[src/rtl/sum_ctrl_pkg.sv]
// Shared types and constants for the CoRAM sum control sequencer.
package sum_ctrl_pkg;

    // Sequencer states, from command fetch through response.
    typedef enum logic [2:0] {
        IDLE,
        GET_LEN,
        READ,
        DRAIN,
        WRITE,
        RESP
    } state_t;

    // Position of each word within a two-word command.
    localparam int CMD_ADDR = 0;
    localparam int CMD_LEN  = 1;

endpackage

[src/rtl/sum_ctrl_sequencer.sv]
// Command-driven sequencer: pops (start, count) from the thread channel,
// sums count words from the single-port memory, writes the sum just past
// the block and returns it to the thread.
module sum_ctrl_sequencer #(
    parameter int W_A   = 13,
    parameter int W_D   = 32,
    parameter int W_CNT = 16
) (
    input  logic             CLK,
    input  logic             RST_N,
    output logic [W_A-1:0]   mem_addr,
    output logic [W_D-1:0]   mem_d,
    output logic             mem_we,
    input  logic [W_D-1:0]   mem_q,
    output logic [W_D-1:0]   comm_d,
    output logic             comm_enq,
    input  logic             comm_full,
    input  logic [W_D-1:0]   comm_q,
    output logic             comm_deq,
    input  logic             comm_empty,
    output logic             busy,
    output logic [W_CNT-1:0] done_count
);

    import sum_ctrl_pkg::*;

    state_t             state_q;
    state_t             state_d;
    logic [W_A-1:0]     start_q;
    logic [W_A-1:0]     n_q;
    logic [W_A-1:0]     ptr_q;
    logic [W_A-1:0]     rem_q;
    logic [W_D-1:0]     acc_q;
    logic               rd_valid_q;
    logic [W_CNT-1:0]   done_count_q;
    logic [W_A-1:0]     cmd_field;

    // Only the low address bits of a command word carry meaning.
    assign cmd_field = comm_q[W_A-1:0];

    logic unused_cmd_hi;
    assign unused_cmd_hi = &{1'b0, comm_q[W_D-1:W_A]};

    assign busy       = (state_q != IDLE);
    assign done_count = done_count_q;

    // Next-state and output decode; handshakes are held off during reset
    // so no command word is consumed while the block is being cleared.
    always_comb begin
        state_d  = state_q;
        mem_addr = '0;
        mem_d    = '0;
        mem_we   = 1'b0;
        comm_d   = '0;
        comm_deq = 1'b0;
        comm_enq = 1'b0;
        case (state_q)
            IDLE: begin
                if (!comm_empty && RST_N) begin
                    comm_deq = 1'b1;
                    state_d  = GET_LEN;
                end
            end
            GET_LEN: begin
                if (!comm_empty && RST_N) begin
                    comm_deq = 1'b1;
                    state_d  = (cmd_field == '0) ? WRITE : READ;
                end
            end
            READ: begin
                mem_addr = ptr_q;
                if (rem_q == W_A'(1)) begin
                    state_d = DRAIN;
                end
            end
            DRAIN: begin
                state_d = WRITE;
            end
            WRITE: begin
                mem_addr = start_q + n_q;
                mem_d    = acc_q;
                mem_we   = 1'b1;
                state_d  = RESP;
            end
            RESP: begin
                comm_d = acc_q;
                if (!comm_full && RST_N) begin
                    comm_enq = 1'b1;
                    state_d  = IDLE;
                end
            end
            default: begin
                state_d = IDLE;
            end
        endcase
    end

    // State register.
    always_ff @(posedge CLK) begin
        if (!RST_N) begin
            state_q <= IDLE;
        end else begin
            state_q <= state_d;
        end
    end

    // Command capture, read pointer, accumulator and completion counter.
    always_ff @(posedge CLK) begin
        if (!RST_N) begin
            start_q      <= '0;
            n_q          <= '0;
            ptr_q        <= '0;
            rem_q        <= '0;
            acc_q        <= '0;
            rd_valid_q   <= 1'b0;
            done_count_q <= '0;
        end else begin
            rd_valid_q <= (state_q == READ);
            if (rd_valid_q) begin
                acc_q <= acc_q + mem_q;
            end
            case (state_q)
                IDLE: begin
                    if (comm_deq) begin
                        start_q <= cmd_field;
                    end
                end
                GET_LEN: begin
                    if (comm_deq) begin
                        n_q   <= cmd_field;
                        rem_q <= cmd_field;
                        ptr_q <= start_q;
                        acc_q <= '0;
                    end
                end
                READ: begin
                    ptr_q <= ptr_q + W_A'(1);
                    rem_q <= rem_q - W_A'(1);
                end
                RESP: begin
                    if (comm_enq) begin
                        done_count_q <= done_count_q + W_CNT'(1);
                    end
                end
                default: begin
                end
            endcase
        end
    end

endmodule

[config.mk]
export PLATFORM = asap7
export DESIGN_NAME = sum_ctrl_sequencer
export DESIGN_NICKNAME = d
export VERILOG_FILES = /design/src/rtl/sum_ctrl_pkg.sv /design/src/rtl/sum_ctrl_sequencer.sv
export SDC_FILE = /design/constraint.sdc
export NUM_CORES = 1
export LEC_CHECK = 0
export ABC_CLOCK_PERIOD_IN_PS = 610
export BUFFER_PORTS_ARGS = -buffer_cell BUFx2_ASAP7_75t_R
export CAP_MARGIN = 20
export CORE_ASPECT_RATIO = 2
export CORE_MARGIN = 1
export CORE_UTILIZATION = 48
export CORNER = TC
export CTS_CLUSTER_DIAMETER = 10
export DETAILED_ROUTE_END_ITERATION = 8
export PLACE_DENSITY = 0.68
export SLEW_MARGIN = 20
export SYNTH_ARGS = -nofsm -noshare
export SYNTH_HDL_FRONTEND = slang
export SYNTH_SLANG_ARGS = --single-unit
[constraint.sdc]
# times in ps, capacitances in fF
create_clock -name CLK -period 610 [get_ports CLK]
set_input_delay 30.5 -clock CLK [delete_from_list [all_inputs] [get_ports CLK]]
set_output_delay 30.5 -clock CLK [all_outputs]
set_load 0.5 [all_outputs]
After elaboration in Yosys (flattened, before gate mapping)

Cells that the tools add are included.

Register bits after elaboration: 104
Output and inout bits: 97
Word-level logic and storage cells: 59

Add/subtract/negate cells: 5
Eq/ne operators: 11
Mux-type cells: 21
Reduce and logical (&&, ||, !) cells: 14

Operator list:

| cell                                                                 | count |
|---|---|
| 32-bit 2-to-1 mux                                                    | 5 |
| 13-bit case mux with 2 select lines                                  | 3 |
| 32-bit adder                                                         | 1 |
| 13-bit 2-to-1 mux                                                    | 2 |
| 3-bit case mux with 6 select lines                                   | 1 |
| 16-bit by 1-bit adder with 16-bit output, second input constant      | 1 |
| 3-bit 2-to-1 mux                                                     | 5 |
| 13-bit by 1-bit adder with 13-bit output, second input constant      | 1 |
| 13-bit adder                                                         | 1 |
| 13-bit by 1-bit == test with 1-bit output, second input constant     | 1 |
| 13-bit logical NOT                                                   | 1 |
| 13-bit by 1-bit subtractor with 13-bit output, second input constant | 1 |
| 2-bit != test, second input constant                                 | 5 |
| 2-bit AND reduction                                                  | 4 |
| 3-bit by 2-bit == test with 1-bit output, second input constant      | 2 |
| 3-bit == test, second input constant                                 | 2 |
| 1-bit 2-to-1 mux                                                     | 5 |
| 4-bit AND reduction                                                  | 1 |
| 3-bit by 1-bit == test with 1-bit output, second input constant      | 1 |
| 3-bit logical NOT                                                    | 1 |
| 3-bit nonzero test                                                   | 1 |
| 1-bit logical AND                                                    | 2 |
| 1-bit logical NOT                                                    | 2 |
| 2-bit nonzero test                                                   | 1 |
| 2-bit OR reduction                                                   | 1 |

Depth between registers and ports, before layout

Gate-level depths: netlist of the first run.

Word-level depth: 6
Mapped depth: 16
Gate-level depth less buffers: 15

Worst setup path before layout of the first run

OpenSTA, ideal clock, no wires.

Path type: register to output
Start point: register start_q[0]
End point: output port mem_addr[12]
Arrival: 474.5 ps
Data required time: 579.5 ps
Slack: 105.0 ps
Stages on the path, launching flop included: 17
Buffers on the path: 1
Path through: DFFHQNx1 OR2x2 BUFx2 MAJx2 MAJx2 INVx1 FAx1 MAJx2 OA21x2 MAJx2 MAJx2 MAJx2 MAJx2 MAJx2 MAJx2 XNOR2x2 OAI22x1

Longest elaborated chain between the ends: 2

RTL lines:

| what                                | RTL line                  | text |
|---|---|---|
| start, declared                     | sum_ctrl_sequencer.sv:29  | `logic [W_A-1:0] start_q;` |
| start signal, assigned              | sum_ctrl_sequencer.sv:125 | `start_q <= cmd_field;` |
| 13-bit adder                        | sum_ctrl_sequencer.sv:80  | `mem_addr = start_q + n_q;` |
| 13-bit case mux with 2 select lines | sum_ctrl_sequencer.sv:57  | `case (state_q)` |
| end, declared                       | sum_ctrl_sequencer.sv:11  | `output logic [W_A-1:0] mem_addr,` |

No other way between the ends.

Worst setup path in the final report of the first run

Ends and elaborated chain as after synthesis.

==> results.cfg, run 1 <==
[status]
status = finished clean

[cts]
post_cts_resized = 0
htreeDepth = 3
cts_max_path_buffers = 2
cts_made_buffers = 9
clkSinkCount = 104
clk_latency_ps = 60
clk_pin_slew_ps = 21
cts_tree = built
cts_root_buf = BUFx8

[synth]
synth_simple_gate_area_share_pct = 28.0
ys.flop_type = DFFHQNx1
synth_comb_area_leader = simple AND/OR/NAND/NOR gates
seq_area_frac_synth_pct = 25.7
synth_warnings = 1
syn_avg_cell_area_um2 = 0.119
synth_cell_types = 39
synth_cells = 992
synth_nets = 1063
ys_ff_latch = 104
synthArstFlopShare_pct = 0
yosys.area_share.xor_xnor_pct = 11.1
synthAdderAreaFrac_pct = 3.41
mappedNetlistArea_um2 = 118
synth_compound_area_share_pct = 24.6

[hold_path]
min_path_cells = 3
min_path_type = input port to register
hold_path_startpoint = mem_q[0]
min_to = acc_q[0]

[timing]
fin_crit_sh_pct = 97.6
worstMarginPinSlew_ps = 195
hold_violations = 0
finalCriticalPeriod_ps = 595
tns_ps = 0
skew_ps = 4.39
max_freq_ghz = 1.68
hold_slack_ps = 9.12
report.final.slew_viol_count = 0
setup_violations = 0
grt_setup_unrepaired = no
slew_headroom_pct = 38.9

[worst_setup_path]
path_class = register to primary output
required_ps = 580
arrival_ps = 565
start_kind = register
rrSetupSlack_ps = 129
reg2reg_to = done_count[15]
path_max_fanout = 3
r2r_cells = 10
cp-end-kind = primary output
rr_startpoint = state_q[1]

[placement]
numPortBuffers = 145
dp_cells = 1252
gp_congestion = 0.530
hpwlAfterDp_um = 2170

[power]
power-per-cell-area_mw_per_mm2 = 3450
ir_drop_v = 0.00177
leakagePower_nw = 134

[grt]
first_global_vias = 8764
grt.total_usage_pct = 10.9
grt_pass1_wl_um = 4350
overflow = 0
grt_max_degree = 71

[floorplanning]
ioPinCount = 165
core_area_um2 = 241
start_util_pct = 49.0
fp.dieW_um = 13.1
placementRows = 81
die_y_um = 24.2
dieArea_um2 = 317

[route]
drt_iter0_markers = 187
wl_um = 2850
drt-pass1-iter-count = 4
drtAntennaViolNets = 0
drc = 0
post_drt_wl_per_cell_um = 2.22
routed_via_density = 7.15
num_vias = 9184

[final_layout]
drive_above_1_share_pct = 45.7
fin_nets = 1189
antennaDiodeCount = 0
instances_no_fill = 1285
syn_to_final_growth_pct = 13.8
seq_area_um2 = 30.3
fillerInstances = 1402
multiInputGateArea_um2 = 79.4
fin_util_pct = 55.8

[job]
maxCapViolations = 0
## flip-flops by register name (all words and copies together) (netlist names)
register,flops
state_q,3
acc_q,32
n_q,13
done_count,16
rem_q,13
ptr_q,13
rd_valid_q,1
start_q,13
## what timing repair did
item | CTS | global route
setup buffers | 0 | 2
hold endpoints to repair | 23 | 1
setup endpoints to repair | 0 | 1
hold buffers | 14 | 1
## critical path, cell delays in order, from the launching register on
cell	delay [ps]
DFFHQNx1	61
OR2x2	34
MAJx2	30
MAJx2	31
INVx1	16
FAx1	25
MAJx2	34
OA21x2	26
MAJx2	29
MAJx2	31
MAJx2	29
MAJx2	31
MAJx2	29
MAJx2	29
XNOR2x2	28
OAI22x1	15
BUFx2	25
## synthesized netlist by cell type (5+ instances only)
library cell | number | area, um2
NAND3x1 | 5 | 0.802
NOR2x1 | 65 | 5.69
DFFHQNx1 | 104 | 30.3
XOR2x2 | 10 | 1.60
AO221x1 | 5 | 0.729
NAND2x1 | 26 | 2.27
MAJx2 | 26 | 3.41
BUFx2 | 50 | 3.65
OR3x1 | 40 | 3.50
OAI22x1 | 11 | 1.60
OA31x2 | 7 | 1.53
AOI21x1 | 8 | 0.933
AND2x2 | 101 | 8.84
AO21x1 | 64 | 5.60
OA21x2 | 53 | 5.41
AO22x1 | 12 | 1.57
OAI21x1 | 35 | 4.08
AND3x1 | 81 | 7.09
INVx1 | 98 | 4.29
OR4x1 | 8 | 0.816
XNOR2x2 | 71 | 11.4
OA211x2 | 23 | 2.68
AO32x1 | 27 | 3.15
AND4x1 | 8 | 0.816
OR2x2 | 31 | 2.71
## metal layers
layer | global-route usage [%] | vias up | routed length [um]
M7 | 0 | - | 0
M6 | 0 | 0 | 0
M5 | 2.66 | 0 | 81
M4 | 2.99 | 68 | 245
M3 | 26.4 | 460 | 1650
M2 | 19.8 | 5004 | 873
M1 | - | 3652 | -
## area by class of cell
type | count | area share, %
Multi-Input combinational cell | 735 | 59.0
Sequential cell | 104 | 22.6
Timing Repair Buffer | 169 | 9.26
Tap cell | 162 | 3.51
Inverter | 99 | 3.24
Clock buffer | 11 | 1.82
Clock inverter | 5 | 0.596
## per-stage QoR
stage | setup WS (ps) | instance area [um2] | power, mW
3_5_place_dp | 77.5 | 130 | 0.297
4_1_cts | 8.92 | 134 | 0.466
6_report | 14.8 | 135 | 0.464
3_3_place_gp | 78.8 | 130 | 0.297
2_1_floorplan | 105 | 118 | 0.282
5_1_grt | 0.0403 | 135 | 0.476
## cell usage in the layout (no fill, tap or decap), types with 2 or more instances in the layout
master / synthesis / final
OA222x2: 2 / 2
NOR3x1: 2 / 2
BUFx24: 0 / 2
OAI22x1: 11 / 11
OAI21x1: 35 / 35
AOI211x1: 3 / 3
XNOR2x2: 71 / 71
NOR2x1: 65 / 65
OA21x2: 53 / 53
BUFx3: 2 / 9
AO21x1: 64 / 64
NAND3x1: 5 / 5
OR3x1: 40 / 40
AO221x1: 5 / 5
AOI21x1: 8 / 8
AO32x1: 27 / 27
AND4x1: 8 / 8
AND2x2: 101 / 101
BUFx8: 0 / 9
BUFx2: 50 / 160
OR2x2: 31 / 31
NAND2x1: 26 / 26
OA31x2: 7 / 7
AND3x1: 81 / 81
OR4x1: 8 / 8
FAx1: 3 / 3
INVx1: 98 / 98
AO22x1: 12 / 12
XOR2x2: 10 / 10
DFFHQNx1: 104 / 103
MAJx2: 26 / 26
INVx6: 0 / 2
AOI221x1: 2 / 2
OR5x1: 2 / 2
OA211x2: 23 / 23
## logic make-up (layout without fill, tap and decap cells)
kind of cell             after synthesis  in the layout
AND/OR/NAND/NOR                      369            369
AO/OA/AOI/OAI                        255            255
buffers and inverters                153            284
flip-flops                           104            104
XOR/XNOR                              82             82
adder cells (fa/ha/maj)               29             29
## power breakdown
part | switching, mW | total (mW) | internal [mW]
clock | 0.0840 | 0.173 | 0.0892
combinational | 0.0383 | 0.0764 | 0.0380
sequential | 0.00684 | 0.215 | 0.208
total | 0.129 | 0.464 | 0.335
## worst max path at each step
stage / from / to / slack (ps) / depth (start not counted)
3_5_place_dp: start_q[0] / mem_addr[12] / 78 / 16
5_1_grt: start_q[0] / mem_addr[12] / 0.04 / 16
4_1_cts: start_q[0] / mem_addr[12] / 9 / 16
2_1_floorplan: start_q[0] / mem_addr[12] / 105 / 16
6_report: start_q[0] / mem_addr[12] / 15 / 16
3_3_place_gp: start_q[0] / mem_addr[12] / 79 / 16
(Power assumes the default switching activity.)
==> inputs of run 2 (changes only) <==
--- a/config.mk
+++ b/config.mk
@@ -9,7 +9,7 @@
 export BUFFER_PORTS_ARGS = -buffer_cell BUFx2_ASAP7_75t_R
 export CAP_MARGIN = 20
 export CORE_ASPECT_RATIO = 2
-export CORE_MARGIN = 1
+export CORE_MARGIN = 0.5
 export CORE_UTILIZATION = 48
 export CORNER = TC
 export CTS_CLUSTER_DIAMETER = 10
==> run 2 against run 1 <==
Combinational power is 0.9% lower. Non-clock buffer count did not move. Hold slack worse by 5.5 ps. Critical endpoint unchanged. Critical path depth unchanged. Sequential share of layout area rose by 0.076 points. Highest routed layer unchanged. Setup slack better by 9.8 ps. Via count up 0.70%.
==> results.cfg, run 2 (synthesis gave the netlist of run 1 again) <==
[timing]
max_freq_ghz = 1.71
finalCriticalPeriod_ps = 585
hold_violations = 0
report.final.slew_viol_count = 0
fin_crit_sh_pct = 96.0
worstMarginPinSlew_ps = 204
hold_slack_ps = 3.61
tns_ps = 0
slew_headroom_pct = 36.3
skew_ps = 4.57
grt_setup_unrepaired = no
setup_violations = 0

[worst_setup_path]
rr_startpoint = state_q[1]
required_ps = 580
path_class = register to primary output
path_max_fanout = 3
arrival_ps = 555
cp-end-kind = primary output
start_kind = register
crit_start = n_q[0]

[route]
drt_iter0_markers = 159
drc = 0
num_vias = 9248
wl_um = 2490
drtAntennaViolNets = 0
routed_via_density = 7.19
post_drt_wl_per_cell_um = 1.94
drt-pass1-iter-count = 4

[final_layout]
syn_to_final_growth_pct = 13.5
fin_nets = 1189
regMostFlops = acc_q
largest_reg_flops = 32
fin_util_pct = 55.0
final_cell_mix = 159 x BUFx2, 103 x DFFHQNx1, 101 x AND2x2, 98 x INVx1, 81 x AND3x1
drive_above_1_share_pct = 45.6
fillerInstances = 1330
antennaDiodeCount = 0
mostFrequentLayoutCell = BUFx2

[floorplanning]
dieArea_um2 = 280
core_area_um2 = 244
placementRows = 82
die_y_um = 23.2
start_util_pct = 48.4
ioPinCount = 165
fp.dieW_um = 12.1

[placement]
hpwlAfterDp_um = 1820
numPortBuffers = 145
gp_congestion = 0.545

[cts]
clk_pin_slew_ps = 20
cts_made_buffers = 9
cts_tree = built
clkSinkCount = 104
cts_root_buf = BUFx8
clk_latency_ps = 59
htreeDepth = 3
cts_max_path_buffers = 2

[grt]
use_m4_pct = 2.72
busiest_layer = M2
grt_max_degree = 71
overflow = 0
grt_pass1_wl_um = 4020
grt_util_m2_pct = 26.0
m3_usage_pct = 21.4
grt.total_usage_pct = 10.8
first_global_vias = 8515

[power]
leakagePower_nw = 133
ir_drop_v = 0.00243
power-per-cell-area_mw_per_mm2 = 3250
power_mw = 0.436

[hold_path]
hold_path_startpoint = comm_full
min_path_type = input port to register

[status]
status = finished clean

[job]
maxCapViolations = 0
==> run 2: changes by cell type in the layout (fill, tap and decap cells not counted), sizes merged <==
cell  delta
INV      -1
==> run 2: metrics by stage <==
stage	instance area [um2]	cells	setup WS, ps
3_5_place_dp	130	1255	83.1
6_report	134	1286	24.6
2_1_floorplan	118	992	105
4_1_cts	134	1284	15.3
3_3_place_gp	130	1253	86.9
5_1_grt	134	1286	5.56
==> run 2: repair_timing <==
item | 4_1_cts | 5_1_grt
endpoints found under the hold margin | 22 | 0
gates resized for setup | 0 | 0
hold buffers | 14 | 0
endpoints found under the setup margin | 0 | 1
setup buffers | 0 | 2
==> run 2: layout make-up <==
cell class | instances | area, um2 | area share, %
Inverter | 99 | 4.36 | 3.25
Multi-Input combinational cell | 735 | 79.4 | 59.2
Sequential cell | 104 | 30.3 | 22.6
Tap cell | 164 | 4.78 | 3.57
Timing Repair Buffer | 169 | 12.6 | 9.39
Clock inverter | 4 | 0.627 | 0.468
Clock buffer | 11 | 1.98 | 1.48
==> run 2: final timing paths <==
| path | end | slack [ps] | cells after the start |
|---|---|---|---|
| hold reg to reg | done_count[5] | 70 | 2 |
| setup reg to reg | done_count[15] | 129 | 10 |
| setup / recovery | mem_addr[12] | 25 | 16 |
| hold / removal | done_count[0] | 4 | 3 |
==> run 2: critical path: stages (launching register included) <==
cell      delay (ps)
DFFHQNx1          60
OR2x2             33
MAJx2             29
MAJx2             30
INVx1             14
FAx1              26
MAJx2             35
OA21x2            27
MAJx2             29
MAJx2             31
MAJx2             29
MAJx2             31
MAJx2             30
MAJx2             28
XNOR2x2           28
OAI22x1           13
BUFx2             23
==> run 2: power breakdown <==
| group | switching (mW) | total (mW) | internal [mW] |
|---|---|---|---|
| Combinational | 0.0376 | 0.0757 | 0.0381 |
| Clock | 0.0769 | 0.145 | 0.0684 |
| Sequential | 0.00671 | 0.215 | 0.208 |
==> run 2: routing by layer <==
metal  vias up  wire, um
M7           -         0
M3         532      1200
M2        5007      1030
M6           0         0
M5           0        44
M1        3651         -
M4          58       224
==> inputs of run 3 (changes only) <==
--- a/config.mk
+++ b/config.mk
@@ -5,16 +5,16 @@
 export SDC_FILE = /design/constraint.sdc
 export NUM_CORES = 1
 export LEC_CHECK = 0
-export ABC_CLOCK_PERIOD_IN_PS = 610
+export ABC_AREA = 1
+export ABC_CLOCK_PERIOD_IN_PS = 510
 export BUFFER_PORTS_ARGS = -buffer_cell BUFx2_ASAP7_75t_R
 export CAP_MARGIN = 20
 export CORE_ASPECT_RATIO = 2
-export CORE_MARGIN = 0.5
 export CORE_UTILIZATION = 48
 export CORNER = TC
 export CTS_CLUSTER_DIAMETER = 10
 export DETAILED_ROUTE_END_ITERATION = 8
-export PLACE_DENSITY = 0.68
+export PLACE_DENSITY = 0.71
 export SLEW_MARGIN = 20
 export SYNTH_ARGS = -nofsm -noshare
 export SYNTH_HDL_FRONTEND = slang
==> constraint.sdc (replaced) <==
# times in ps, capacitances in fF
create_clock -name CLK -period 510 [get_ports CLK]
set_input_delay 25.5 -clock CLK [delete_from_list [all_inputs] [get_ports CLK]]
set_output_delay 25.5 -clock CLK [all_outputs]
set_load 0.5 [all_outputs]
==> run 3 against run 2 <==
Combinational power grew 120%. Total power is 40% higher. Final cell count increased by 9.0%. Sequential share of layout area down 1.1 points. Clock power increased by 18%. Critical endpoint is now mem_addr[10].
==> results.cfg, run 3 <==
[synth]
synth.top_cell.area_share_pct = 24.4
ys.flop_type = DFFHQNx1
synth_cell_types = 45
yosysTopAreaCell = DFFHQNx1
synth_cells = 1092
yosysMostFrequentCell = INVx1
synthArstFlopShare_pct = 0
syn_avg_cell_area_um2 = 0.114
synth_warnings = 1
synth.top_cells.by_count = 143 x INVx1, 142 x AND2x2, 128 x AO21x1, 104 x DFFHQNx1, 82 x NOR2x1
seq_area_frac_synth_pct = 24.4
ys_ff_latch = 104
ys_top_cells_by_area = DFFHQNx1 24%, AND2x2 10%, AO21x1 9.0%
mappedNetlistArea_um2 = 124
synth_nets = 1163

[route]
drtAntennaViolNets = 0
post_drt_wl_per_cell_um = 2.14
wl_um = 3000
m4WireLength_um = 224
routed_via_density = 6.69
wl_m2_um = 903
m3_length_um = 1760
drc = 0
num_vias = 9379
drt-pass1-iter-count = 3
drt_iter0_markers = 134

[worst_setup_path]
cp_top_family = buffers and inverters
path_max_fanout = 37
cp-end-kind = primary output
critical_path.max_stage_delay_ps = 92
start_kind = register
slowest_stage = INVx1
arrival_ps = 401
cp_num_buf_inv = 4
crit_chain = INVx2 -> AND3x1 -> BUFx3 -> INVx1 -> OAI22x1 -> BUFx2
required_ps = 485
path_class = register to primary output

[power]
power-per-cell-area_mw_per_mm2 = 4340
power_mw = 0.612
leakagePower_nw = 138
ir_drop_v = 0.00178

[timing]
worstMarginPinSlew_ps = 188
slew_headroom_pct = 41.4
finalCriticalPeriod_ps = 426
report.final.slew_viol_count = 0
max_freq_ghz = 2.35
hold_violations = 0
setup_violations = 0
grt_setup_unrepaired = no
fin_crit_sh_pct = 83.6
tns_ps = 0
skew_ps = 3.80

[cts]
cts_tree = built
clkSinkCount = 104
htreeDepth = 3
clk_latency_ps = 59
cts_root_buf = BUFx8
postCtsSetupBuffers = 0
clk_pin_slew_ps = 21
cts_made_buffers = 9
cts_max_path_buffers = 2

[grt]
first_global_vias = 9297
grt_max_degree = 45
grt.total_usage_pct = 11.1
grt_pass1_wl_um = 4580
overflow = 0

[floorplanning]
fp.dieW_um = 13.4
placementRows = 83
die_y_um = 24.8
core_area_um2 = 254
dieArea_um2 = 331
ioPinCount = 165
start_util_pct = 48.9

[final_layout]
regMostFlops = acc_q
seq_area_um2 = 30.3
mostFrequentLayoutCell = BUFx2
antennaDiodeCount = 0
fillerInstances = 1506
fin_util_pct = 55.5
multiInputGateArea_um2 = 83.9
drive_above_1_share_pct = 40.9
fin_nets = 1303
largest_reg_flops = 32
instances_no_fill = 1402
final_cell_mix = 158 x BUFx2, 143 x INVx1, 142 x AND2x2, 128 x AO21x1, 103 x DFFHQNx1
syn_to_final_growth_pct = 13.5

[status]
status = finished clean

[hold_path]
min_path_type = input port to register

[placement]
gp_congestion = 0.562
numPortBuffers = 145
dp_cells = 1374
hpwlAfterDp_um = 2390

[job]
maxCapViolations = 0
[run 3: cell types whose count changed in the layout (fill, tap and decap cells not counted), sizes merged, moves of 28 or more]
cell | previous run | this run
XNOR2 | 72 | 36
AND2 | 101 | 143
NAND2 | 26 | 73
AND3 | 81 | 37
OR3 | 40 | 12
INV | 102 | 161
AO21 | 64 | 129
AOI21 | 8 | 74
[run 3: cells by family (layout without fill, tap and decap cells)]
logic type / Yosys count / after routing / synth area share [%]
and+or+nand+nor: 388 / 388 / 30.0
AOI/OAI and AO/OA: 335 / 335 / 28.3
buffers and inverters: 194 / 338 / 8.06
DFF: 104 / 104 / 24.4
xor gates and xnor gates: 67 / 67 / 8.66
adders and majority gates: 4 / 4 / 0.598
[run 3: repair_timing]
item                                   in CTS  in global routing
hold buffers                               13                  0
endpoints found under the hold margin      16                  0
gates resized for setup                     0                  0
[run 3: final timing paths]
check                                 from            to  slack (ps)  cells past startpoint
worst min-delay path                 RST_N      rem_q[1]           3                      3
worst max register to register  state_q[2]     acc_q[20]         141                      7
worst min register to register     n_q[12]       n_q[12]          56                      1
worst max-delay path            state_q[2]  mem_addr[10]          84                      6
[run 3: final cells by class]
type | count | share of cell area [%]
Clock inverter | 4 | 0.455
Sequential cell | 104 | 21.5
Tap cell | 166 | 3.43
Clock buffer | 11 | 1.34
Multi-Input combinational cell | 794 | 59.5
Timing Repair Buffer | 165 | 8.64
Inverter | 158 | 5.15
[run 3: per-stage QoR]
step	hold WS, ps	instance area (um2)	worst slack, ps
after global routing	0.679	141	65.3
after floorplan	33.7	124	195
final	2.86	141	83.8
after detailed placement	53.7	138	143
after CTS	0.369	141	78.6
after global placement	52.8	138	145
[run 3: worst min-delay path, delay by kind of cell]
| kind | cells | cell delay (ps) |
|---|---|---|
| AOI/OAI and AO/OA | 1 | 11 |
| buffers and inverters | 2 | 38 |
[run 3: layer usage]
| metal | part of all wire, % | GRT usage, % |
|---|---|---|
| M7 | 0 | 0 |
| M6 | 0 | 0 |
| M5 | 3.6 | 3.40 |
| M4 | 7.5 | 2.98 |
| M3 | 59 | 27.8 |
| M2 | 30 | 18.8 |
[run 3: power breakdown]
| group | switching [mW] | internal (mW) | total (mW) |
|---|---|---|---|
| clock network | 0.0936 | 0.0775 | 0.171 |
| logic | 0.0893 | 0.0769 | 0.166 |
| registers | 0.0140 | 0.261 | 0.275 |
